--- src/rtl/array_prod_mac.sv ---
// Sequential fixed-point dot product: one signed MAC per clock over N packed elements,
// then the accumulator is rescaled by QM, saturated to BW bits and held with dataReady.
module array_prod_mac #(
  parameter int N  = 8,
  parameter int QN = 6,
  parameter int QM = 11
) (
  input  logic                   clock,
  input  logic                   reset,
  input  logic [N*(QN+QM+1)-1:0] inputA,
  input  logic [N*(QN+QM+1)-1:0] inputB,
  output logic                   dataReady,
  output logic [QN+QM:0]         outputVal
);

  localparam int BW = QN + QM + 1;
  localparam int IW = $clog2(N + 1);
  localparam int AW = 2 * BW + IW;

  // Rails expressed at accumulator width so the clamp compares like with like
  localparam logic signed [AW-1:0] SAT_MAX = {{(AW-BW+1){1'b0}}, {(BW-1){1'b1}}};
  localparam logic signed [AW-1:0] SAT_MIN = {{(AW-BW+1){1'b1}}, {(BW-1){1'b0}}};

  typedef enum logic {
    ACCUM = 1'b0,
    DONE  = 1'b1
  } state_t;

  state_t                 state;
  state_t                 next_state;
  logic [IW-1:0]          idx;
  logic signed [AW-1:0]   acc;
  logic signed [BW-1:0]   a_sel;
  logic signed [BW-1:0]   b_sel;
  logic signed [2*BW-1:0] product;
  logic signed [AW-1:0]   shifted;
  logic [BW-1:0]          sat_val;
  logic                   do_mac;
  logic                   do_finish;

  always_comb begin
    next_state = state;
    a_sel      = '0;
    b_sel      = '0;
    do_mac     = 1'b0;
    do_finish  = 1'b0;
    for (int i = 0; i < N; i++) begin
      if (idx == IW'(i)) begin
        a_sel = inputA[i*BW +: BW];
        b_sel = inputB[i*BW +: BW];
      end
    end
    case (state)
      ACCUM: begin
        if (idx == IW'(N)) begin
          do_finish  = 1'b1;
          next_state = DONE;
        end else begin
          do_mac = 1'b1;
        end
      end
      DONE:    next_state = DONE;
      default: next_state = ACCUM;
    endcase
  end

  // Arithmetic shift floors toward -inf; no rounding is applied
  always_comb begin
    product = a_sel * b_sel;
    shifted = acc >>> QM;
    if (shifted > SAT_MAX) begin
      sat_val = SAT_MAX[BW-1:0];
    end else if (shifted < SAT_MIN) begin
      sat_val = SAT_MIN[BW-1:0];
    end else begin
      sat_val = shifted[BW-1:0];
    end
  end

  always_ff @(posedge clock or negedge reset) begin
    if (!reset) begin
      state <= ACCUM;
    end else begin
      state <= next_state;
    end
  end

  always_ff @(posedge clock or negedge reset) begin
    if (!reset) begin
      idx       <= '0;
      acc       <= '0;
      dataReady <= 1'b0;
      outputVal <= '0;
    end else if (do_mac) begin
      acc <= acc + {{(AW-2*BW){product[2*BW-1]}}, product};
      idx <= idx + 1'b1;
    end else if (do_finish) begin
      outputVal <= sat_val;
      dataReady <= 1'b1;
    end
  end

endmodule

--- config.mk ---
export PLATFORM = asap7
export DESIGN_NAME = array_prod_mac
export DESIGN_NICKNAME = d
export VERILOG_FILES = /design/src/rtl/array_prod_mac.sv
export SDC_FILE = /design/constraint.sdc
export NUM_CORES = 1
export LEC_CHECK = 0
export BUFFER_PORTS_ARGS = -buffer_cell BUFx2_ASAP7_75t_R
export CAP_MARGIN = 5
export CORE_UTILIZATION = 37
export CORNER = BC
export CTS_CLUSTER_SIZE = 14
export DETAILED_ROUTE_END_ITERATION = 8
export GPL_TIMING_DRIVEN = 0
export PLACE_DENSITY_LB_ADDON = 0.25
export SYNTH_ARGS = -nofsm -noshare
export SYNTH_HDL_FRONTEND = slang
export SYNTH_SLANG_ARGS = --single-unit
--- constraint.sdc ---
# times in ps, capacitances in fF
create_clock -name clock -period 1020 [get_ports clock]
set_clock_uncertainty 15 [all_clocks]
set_input_delay 51 -clock clock [delete_from_list [all_inputs] [get_ports clock]]
set_output_delay 51 -clock clock [all_outputs]
set_load 3 [all_outputs]
## Yosys cells after proc, flatten, opt, wreduce, memory -nomap -nowiden

Cells that the tools add are included.

- Memories: 0
- Bits of input ports: 290
- Latch bits: 0
- ROM bits: 0
- Word-level logic and storage cells: 45
- Bits in writable memories: 0
- Bits in registers: 64
- Output and inout bits: 19

- Bitwise logic cells: 2
- Shift operators: 0
- Add/subtract/negate cells: 2
- Divide/modulo/power cells: 0
- Order comparisons: 2
- Reduce and logical (&&, ||, !) cells: 2
- Equal/unequal tests: 8
- Multiplexer cells: 23
- Multipliers: 1

Operators by type and width:

| cell | number |
|---|---|
| $mux W18 | 18 |
| $add A40 B40 Y40 | 1 |
| $mul A18 B18 Y36 | 1 |
| $gt A29 B18 Y1 const B | 1 |
| $lt A29 B18 Y1 const B | 1 |
| $eq A4 B3 Y1 const B | 4 |
| $eq A4 B2 Y1 const B | 2 |
| $add A4 B1 Y4 const B | 1 |
| $eq A4 B1 Y1 const B | 1 |
| $eq A4 B4 Y1 const B | 1 |
| $logic_not A4 Y1 | 1 |
| $mux W1 | 4 |
| $not A1 Y1 | 2 |
| $pmux W1 S2 | 1 |
| $reduce_and A2 Y1 | 1 |

## Longest topological paths before layout

Gate-level depths: netlist of run 1.

- Depth in word-level cells: 11
- Mapped depth: 45
- Mapped depth without buffers: 39

## Worst setup path after synthesis of run 1

Ideal clock, no wire load.

- Kind: flip-flop to flip-flop
- Start point: register idx[2]
- End point: register acc[39]
- Data arrival time: 998.6 ps
- Required time: 989.7 ps
- Clock period less this slack: 1028.9 ps
- Library setup time: 15.3 ps
- Path slack: -8.9 ps
- Buffers on the path: 7
- Cell stages (with the launch flop): 42
- Cells stage by stage: DFFASRHQNx1 -> BUFx6f -> BUFx3 -> BUFx4f -> AND2x2 -> BUFx2 -> AND3x1 -> BUFx2 -> AO222x2 -> OR3x1 -> AO21x1 -> BUFx2 -> BUFx2 -> NAND2x1 -> FAx1 -> FAx1 -> INVx1 -> FAx1 -> [... 6 more ...] -> XNOR2x2 -> OR4x1 -> OA221x2 -> OA21x2 -> XNOR2x2 -> XNOR2x2 -> OR3x1 -> OR3x1 -> AO32x1 -> AND3x1 -> MAJx2 -> AO21x1 -> OA21x2 -> OA221x2 -> OA211x2 -> OR3x1 -> AO21x1 -> XNOR2x1

- Longest elaborated chain between the ends: 11
- Elaborated cells between the ends (all ways): 29
- Those cells by class: add/sub (1); mul (1); eq/ne (8); mux (18); reduce/logical (1)

Ends and longest elaborated chain:

| what | line | text |
|---|---|---|
| from (decl) | 31 | `logic [IW-1:0] idx;` |
| from (signal assigned) | 96 | `idx <= idx + 1'b1;` |
| $logic_not A4 Y1 | 48 | `if (idx == IW'(i)) begin` |
| $mux W18 (8 in series) | 48 |  |
| $mul A18 B18 Y36 | 69 | `product = a_sel * b_sel;` |
| $add A40 B40 Y40 | 95 | `acc <= acc + {{(AW-2*BW){product[2*BW-1]}}, product};` |
| to (signal assigned) | 95 |  |
| to (decl) | 32 | `logic signed [AW-1:0] acc;` |

Parallel ways exist; a longest one is shown, timed or not.
A chain may end at the register's enable or synchronous reset.

## Worst setup path in the final report of run 1

- Start point: register idx[2]
- End point: register acc[27]

The elaborated chain is that of the path after synthesis.

==> impl_metrics.json, run 1 <==
{
  "status": "finished, final reports clean",
  "multi_input_area_um2": 232,
  "tritoncts": "done",
  "io_buffer_count": 308,
  "hp-class": "input port to asynchronous set/reset pin",
  "final_cell_mix": "466 x INVx1, 363 x BUFx2, 314 x AND2x2, 291 x FAx1, 156 x BUFx3",
  "fillers": 3962,
  "cts-root-buf": "BUFx8",
  "clock_latency_ps": 46,
  "antenna_cells": 0,
  "switching_share_pct": 36.1,
  "dp_hpwl_um": 7080,
  "holdBufCountCts": 0,
  "fin_util_pct": 44.4,
  "grt_usage_pct": 11.0,
  "max-clock-path-buffers": 2,
  "ioPinCount": 309,
  "die-area_um2": 883,
  "synth_async_sr_flop_share_pct": 100,
  "area_delta_synth_final_pct": 18.9,
  "ys_types": 50,
  "die_y_um": 29.7,
  "drive_gt1_share_pct": 49.2,
  "regArea_um2": 24.3,
  "via_count": 23361,
  "drv_slew": 0,
  "vdd_ir_drop_max_v": 0.000992,
  "crit_path_end_kind": "register",
  "crit_slowest_cell": "FAx1",
  "crit-reg2reg-launch": "idx[2]",
  "final_antenna_net_count": 0,
  "rrSetupSlack_ps": 14,
  "initial_core_util_pct": 37.3,
  "power.total_uw": 556,
  "seqPwrFrac_pct": 38.1,
  "ys_seq_elements": 64,
  "post-route-period-util_pct": 98.6,
  "switchingPower_uw": 200,
  "powerDensity_nw_per_um2": 1640,
  "slowest_delay_ps": 46,
  "clkTransAtPathRegs_ps": 12,
  "cpMostUsedCell": "FAx1",
  "numClockSinks": 64,
  "dr.pass1.iters": 6,
  "final-setup-viol-count": 0,
  "crit_required_ps": 1034,
  "rsz0062_at_grt": "true",
  "p_int_uw": 355,
  "path_max_fanout": 10,
  "drt-initial-drc-count": 572,
  "ys_seq_area_share_pct": 8.53,
  "yosys_warnings": 1,
  "critPathKind": "register to register",
  "grt_max_degree": 65,
  "avgSynthCellArea_um2": 0.115,
  "rows": 102,
  "leakagePower_nw": 272,
  "hold_viol": 0,
  "drv_cap": 0,
  "drc": 0,
  "p_clk_share_pct": 14.7,
  "power_frac_comb_pct": 47.3,
  "r2r_cells": 42,
  "rr_endpoint": "acc[27]",
  "gp_congestion": 0.643,
  "grt_remaining_overflow": 0,
  "die_x_um": 29.7,
  "cts_made_buffers": 9,
  "layout_commonest_cell": "INVx1",
  "synth_cells": 2474,
  "wl_per_cell_um": 2.49,
  "grt_pass1_wl_um": 12200,
  "synth_flop_cell": "DFFASRHQNx1",
  "via_per_inst": 7.17,
  "critPathLaunchType": "register",
  "htree_levels": 3,
  "syn_area_um2": 284,
  "min_period_ps": 1006,
  "tightest_slew_ps": 233,
  "slew_headroom_pct": 27.2,
  "core_um2": 761,
  "grt_pass1_vias": 21935,
  "postRouteWirelength_um": 8120,
  "cp_data_arrival_time_ps": 1019,
  "nets": 3578,
  "timing.fmax_mhz": 994
}
cells in the mapped netlist (4+ instances only):
cell	number	area, um^2
INVx1	468	20.5
AND2x2	316	27.6
FAx1	291	59.4
XNOR2x2	147	23.6
NAND2x1	146	12.8
BUFx2	120	8.75
AO21x1	103	9.01
XOR2x2	98	15.7
MAJx2	75	9.84
OA21x2	73	7.45
NOR2x1	66	5.77
DFFASRHQNx1	64	24.3
OR3x1	63	5.51
AND3x1	62	5.42
AO32x1	55	6.42
OR2x2	52	4.55
AOI21x1	34	3.97
AO222x2	26	4.55
AO22x1	26	3.41
OAI21x1	25	2.92
AND4x1	22	2.25
OA211x2	18	2.10
OR4x1	18	1.84
AO221x1	12	1.75
OA31x2	10	2.19
AO211x2	9	2.10
OR5x1	8	0.933
BUFx3	7	0.612
AOI211x1	6	1.05
NOR3x1	6	0.962
AND5x1	5	0.583
NAND3x1	5	0.802
OAI22x1	5	0.729
OA221x2	4	0.933
OA22x2	4	0.583
area by class of cell:
class                           count  share of cell area (%)
Multi-Input combinational cell   1808                    68.5
Timing Repair Buffer              455                    10.7
Sequential cell                    64                    7.17
Inverter                          471                    6.12
Buffer                            124                    3.96
Tap cell                          256                    2.21
Tie cell                           64                   0.828
Clock buffer                       11                   0.509
Clock inverter                      3                  0.0733
metal layers:
metal | up-vias | track usage, % | wire, um
M7 | - | 0 | 0
M6 | 0 | 0 | 0
M5 | 2 | 2.19 | 242
M4 | 189 | 4.63 | 1120
M3 | 1736 | 22.7 | 4030
M2 | 13137 | 23.7 | 2730
M1 | 8297 | - | -
worst max path at each step:
stage / start / slack, ps / end
6_report: idx[2] / 14 / acc[27]
5_1_grt: idx[0] / -13 / acc[39]
4_1_cts: idx[2] / 1 / acc[39]
3_5_place_dp: idx[3] / -103 / acc[39]
3_3_place_gp: idx[3] / -104 / acc[39]
2_1_floorplan: idx[1] / 3 / acc[39]
worst max-delay path, delay by kind of cell (launching register included):
| kind | cells | cell delay, ps |
|---|---|---|
| flops | 1 | 42 |
| compound gates | 9 | 204 |
| xor+xnor | 4 | 98 |
| buf+inv | 11 | 182 |
| simple gates | 10 | 172 |
| fa+ha+maj | 8 | 260 |
logic make-up (layout without fill, tap and decap cells):
| family | count (synthesis) | after routing | share of synthesized area (%) |
|---|---|---|---|
| compound gates | 419 | 419 | 17.9 |
| xor+xnor | 248 | 248 | 14.0 |
| fa+ha+maj | 366 | 366 | 24.3 |
| buf+inv | 602 | 1064 | 10.8 |
| flops | 64 | 64 | 8.53 |
| other cells | 1 | 64 | 0.0154 |
| simple gates | 774 | 775 | 24.5 |
sequential cells by signal, summed over array words and instances, names as in the netlist:
| signal | cells |
|---|---|
| dataReady | 1 |
| acc | 40 |
| idx | 4 |
| state | 1 |
| outputVal | 18 |
power by group through the flow:
| stage | registers [mW] | logic [mW] | clock network [mW] |
|---|---|---|---|
| final | 0.212 | 0.263 | 0.0815 |
| after global routing | 0.216 | 0.274 | 0.0870 |
| after CTS | 0.212 | 0.263 | 0.0836 |
| after detailed placement | 0.214 | 0.257 | 0 |
| after global placement | 0.213 | 0.254 | 0 |
| after floorplan | 0.206 | 0.200 | 0 |
through the flow:
stage / instances / hold slack (ps) / cell area [um^2] / setup WS (ps) / TNS (ps)
3_5_place_dp: 3101 / 32.8 / 317 / -103 / -1288
3_3_place_gp: 3101 / 32.8 / 317 / -104 / -1241
6_report: 3256 / 32.3 / 338 / 14.2 / 0
5_1_grt: 3256 / 34.5 / 338 / -13.1 / -60.6
2_1_floorplan: 2537 / 19.1 / 288 / 2.52 / 0
4_1_cts: 3194 / 33.2 / 328 / 1.20 / 0
timing repair:
action / CTS / global route
pin swaps: 58 / 87
setup buffers: 83 / 61
setup endpoints to repair: 21 / 16
gates resized for setup: 71 / 112
gates cloned: 0 / 4
endpoints found under the hold margin: 0 / 0
Power figures use the tool's default switching activity.
==> run 2: changes to the inputs <==
- CELL_PAD_IN_SITES_DETAIL_PLACEMENT: default -> 2
- CELL_PAD_IN_SITES_GLOBAL_PLACEMENT: default -> 2
- CORE_UTILIZATION: 37 -> 34
==> impl_metrics.json, run 2 (synthesized netlist as in run 1, its figures left out) <==
{
  "powerDensity_nw_per_um2": 1700,
  "pre_cts_ws_ps": -128,
  "drc": 0,
  "via_count": 23745,
  "leakagePower_nw": 276,
  "dr.pass1.iters": 6,
  "core_um2": 827,
  "max-clock-path-buffers": 2,
  "final_antenna_net_count": 0,
  "timing.fmax_mhz": 984,
  "layout_commonest_cell": "INVx1",
  "tns_ps": 0,
  "grt_usage_pct": 11.7,
  "crit_path_end_kind": "register",
  "grt_pass1_wl_um": 13900,
  "initial_core_util_pct": 34.4,
  "slowest_delay_ps": 59,
  "grt_pass1_vias": 23815,
  "final_cell_mix": "466 x INVx1, 358 x BUFx2, 313 x AND2x2, 291 x FAx1, 169 x BUFx3",
  "clock_latency_ps": 48,
  "final-setup-viol-count": 0,
  "fillers": 5420,
  "tritoncts": "done",
  "cp_data_arrival_time_ps": 1036,
  "r2r_cells": 38,
  "min_period_ps": 1017,
  "vdd_ir_drop_max_v": 0.000838,
  "drive_gt1_share_pct": 49.7,
  "antenna_cells": 0,
  "switchingPower_uw": 205,
  "htree_levels": 3,
  "dp_hpwl_um": 8060,
  "hp-class": "input port to asynchronous set/reset pin",
  "area_delta_synth_final_pct": 20.1,
  "wl_per_cell_um": 2.87,
  "io_buffer_count": 308,
  "switching_share_pct": 35.3,
  "grt_max_degree": 65,
  "critPathKind": "register to register",
  "cpMostUsedCell": "FAx1",
  "reg.largest.list": "acc (40), outputVal (18), idx (4)",
  "fin_util_pct": 41.3,
  "wl_m2_um": 3500,
  "critPathLaunchType": "register",
  "rsz0062_at_grt": "true",
  "numClockSinks": 64,
  "path_max_fanout": 10,
  "die-area_um2": 956,
  "die_y_um": 30.9,
  "ioPinCount": 309,
  "cts_made_buffers": 9,
  "grt_remaining_overflow": 0,
  "tightest_slew_ps": 267,
  "slew_headroom_pct": 16.5,
  "power_frac_comb_pct": 46.1,
  "via_per_inst": 7.23,
  "drv_slew": 0,
  "m3_length_um": 4640,
  "post-route-period-util_pct": 99.7,
  "status": "finished, final reports clean",
  "nets": 3596,
  "postRouteWirelength_um": 9420,
  "crit_slowest_cell": "FAx1",
  "seqPwrFrac_pct": 36.6,
  "drv_cap": 0,
  "gp_congestion": 0.625,
  "clkTransAtPathRegs_ps": 14,
  "worst_slack_ps": 3.35,
  "drt-initial-drc-count": 446,
  "p_int_uw": 376,
  "rows": 106,
  "top_register": "acc",
  "hold_viol": 0,
  "die_x_um": 30.9,
  "p_clk_share_pct": 17.3,
  "cts-root-buf": "BUFx8",
  "largest_reg_flops": 40,
  "routed-wl-m4_um": 963,
  "crit_required_ps": 1039
}
==> run 2: power by group through the flow <==
stage / Combinational, mW / Sequential, mW / Clock, mW
final: 0.268 / 0.213 / 0.101
after global placement: 0.253 / 0.213 / 0
after CTS: 0.263 / 0.213 / 0.102
after detailed placement: 0.258 / 0.215 / 0
after global routing: 0.279 / 0.217 / 0.105
after floorplan: 0.200 / 0.206 / 0
==> run 2: worst paths after layout <==
kind | startpoint | end | slack [ps]
worst max register to register | idx[2] | acc[34] | 3
min in group clock | outputVal[16] | outputVal[16] | 33
worst min-delay path | reset | acc[9] | 31
worst min register to register | outputVal[16] | outputVal[16] | 33
max in group asynchronous | reset | acc[37] | 900
worst max-delay path | idx[2] | acc[34] | 3
==> run 2: final cells by class <==
type / instances / area, um^2 / area share [%]
tie: 64 / 2.80 / 0.820
clock buffer: 15 / 2.43 / 0.713
tap: 266 / 7.76 / 2.27
multi-input combinational: 1809 / 232 / 67.9
clock inverter: 1 / 0.0875 / 0.0256
buffer: 124 / 14.0 / 4.09
sequential: 64 / 24.3 / 7.10
inverter: 471 / 20.7 / 6.06
timing repair buffer: 472 / 37.5 / 11.0
==> run 2: stage by stage <==
step / area, um^2 / total power, mW / cells / hold slack, ps
after floorplan: 288 / 0.406 / 2537 / 19.1
after global placement: 318 / 0.466 / 3111 / 32.7
after detailed placement: 318 / 0.473 / 3111 / 32.8
after CTS: 334 / 0.579 / 3227 / 32.7
after global routing: 342 / 0.601 / 3286 / 34.3
final: 342 / 0.581 / 3286 / 31.5
==> run 2: per-layer routing <==
| metal | vias up | GRT usage, % |
|---|---|---|
| M7 | - | 0 |
| M6 | 4 | 0.0907 |
| M5 | 8 | 2.68 |
| M4 | 189 | 4.11 |
| M3 | 1313 | 24.2 |
| M2 | 13895 | 25.9 |
| M1 | 8336 | - |
==> run 2: worst max-delay path: cells and delay by family (launching register included) <==
family                     cells  cell delay [ps]
xor gates and xnor gates       5              140
DFF                            1               43
AOI/OAI and AO/OA              9              202
buffers and inverters         11              188
adders and majority gates      7              264
and+or+nand+nor                6              134
==> run 2: timing repair <==
action	in CTS	in global routing
setup endpoints to repair	21	14
hold buffers	0	0
pin swaps	73	108
setup buffers	102	58
resized for setup	158	52
cloned	3	3
==> run 3: changes to the inputs <==
- CORE_UTILIZATION: 34 -> 26
- REMOVE_ABC_BUFFERS: default -> 1
==> impl_metrics.json, run 3 (synthesized netlist as in run 1, its figures left out) <==
{
  "gp_congestion": 0.586,
  "critPathKind": "register to register",
  "slowest_delay_ps": 58,
  "layout_commonest_cell": "INVx1",
  "placed_cell_area_um2": 309,
  "final_cell_mix": "464 x INVx1, 310 x BUFx2, 306 x AND2x2, 291 x FAx1, 193 x BUFx3",
  "cp_data_arrival_time_ps": 1015,
  "ioPinCount": 309,
  "dp_hpwl_um": 7130,
  "vdd_ir_drop_max_v": 0.000876,
  "via_count": 23962,
  "postRouteWirelength_um": 10100,
  "final-setup-viol-count": 0,
  "hp-class": "register to register",
  "cts-root-buf": "BUFx8",
  "via_per_inst": 7.31,
  "grt.busiest_layer": "M2",
  "grt_remaining_overflow": 0,
  "numClockSinks": 64,
  "hold_viol": 0,
  "drt-initial-drc-count": 521,
  "fin_util_pct": 31.1,
  "die_y_um": 35.1,
  "die_x_um": 35.1,
  "finalNonFillerCells": 3280,
  "min_period_ps": 999,
  "grt_pass1_wl_um": 14100,
  "grt_use_m2_pct": 20.9,
  "crit_required_ps": 1036,
  "final_cell_area_um2": 338,
  "rows": 122,
  "powerDensity_nw_per_um2": 1680,
  "critPathLaunchType": "register",
  "grt_pass1_vias": 23359,
  "clock_latency_ps": 47,
  "status": "finished, final reports clean",
  "tritoncts": "done",
  "io_buffer_count": 308,
  "largest_reg_flops": 40,
  "post-route-period-util_pct": 98.0,
  "drv_slew": 0,
  "final_antenna_net_count": 0,
  "drc": 0,
  "wl_per_cell_um": 3.07,
  "clkTransAtPathRegs_ps": 13,
  "power.total_uw": 567,
  "slew_headroom_pct": 24.1,
  "top_register": "acc",
  "crit_slowest_cell": "FAx1",
  "grt_usage_pct": 9.33,
  "area_delta_synth_final_pct": 18.8,
  "hold_ws_ps": 32.9,
  "grt_max_degree": 65,
  "nets": 3550,
  "die-area_um2": 1230,
  "drive_gt1_share_pct": 49.1,
  "holdBufCountCts": 0,
  "rsz0062_at_grt": "true",
  "dr.pass1.iters": 4,
  "use_m4_pct": 3.90,
  "path_max_fanout": 11,
  "dpl.cell_count": 3022,
  "cts_made_buffers": 9,
  "grt_util_m3_pct": 19.1,
  "fillers": 6345,
  "leakagePower_nw": 270,
  "crit_path_end_kind": "register",
  "timing.fmax_mhz": 1000,
  "drv_cap": 0,
  "antenna_cells": 0,
  "core_um2": 1090,
  "reg.largest.list": "acc (40), outputVal (18), idx (4)",
  "initial_core_util_pct": 26.2,
  "rrSetupSlack_ps": 21,
  "max-clock-path-buffers": 2,
  "htree_levels": 3,
  "tightest_slew_ps": 243
}
## run 3: where the power goes
group	leakage, nW	switching, mW	internal [mW]
clock network	2.07	0.0428	0.0552
logic	260	0.104	0.145
registers	7.69	0.0576	0.161
## run 3: layer usage
metal | wire (um) | share of wire, %
M5 | 222 | 2.2
M4 | 1040 | 10
M7 | 0 | 0
M6 | 0 | 0
M3 | 4900 | 49
M2 | 3900 | 39
## run 3: worst paths after layout
kind | from | endpoint | depth (start not counted)
setup / recovery | idx[2] | acc[39] | 37
min in group asynchronous | reset | acc[10] | 1
setup reg to reg | idx[2] | acc[39] | 37
hold / removal | outputVal[6] | outputVal[6] | 2
hold reg to reg | outputVal[6] | outputVal[6] | 2
max in group asynchronous | reset | acc[38] | 1
## run 3: layout make-up
cell class / instances / area (um^2) / share of cell area [%]
clock buffers: 13 / 2.13 / 0.630
repair inverters: 1 / 0.0875 / 0.0259
inverters: 471 / 20.9 / 6.19
tie cells: 64 / 2.80 / 0.829
repair buffers: 529 / 43.6 / 12.9
multi-input cells: 1829 / 235 / 69.5
flip-flops and latches: 64 / 24.3 / 7.18
clock inverters: 3 / 0.292 / 0.0863
well taps: 306 / 8.92 / 2.64
## run 3: through the flow
stage,setup TNS (ps),worst slack [ps]
2_1_floorplan,-1096,-89.9
3_3_place_gp,-5005,-261
3_5_place_dp,-5340,-274
4_1_cts,0,0.570
5_1_grt,-11.5,-5.38
6_report,0,20.8
## run 3: repair_timing
item	CTS	global route
endpoints found under the hold margin	0	0
setup endpoints to repair	29	15
resized for setup	48	46
pin swaps	43	93
setup buffers	119	101
cloned	11	12
## run 3: critical path: cells and delay by family, from the launching register on
family                   cells  cell delay, ps
AND/OR/NAND/NOR             10             190
buffers and inverters        5              85
XOR/XNOR                     5             123
AO/OA/AOI/OAI               10             243
adder cells (fa/ha/maj)      7             260
flip-flops                   1              46
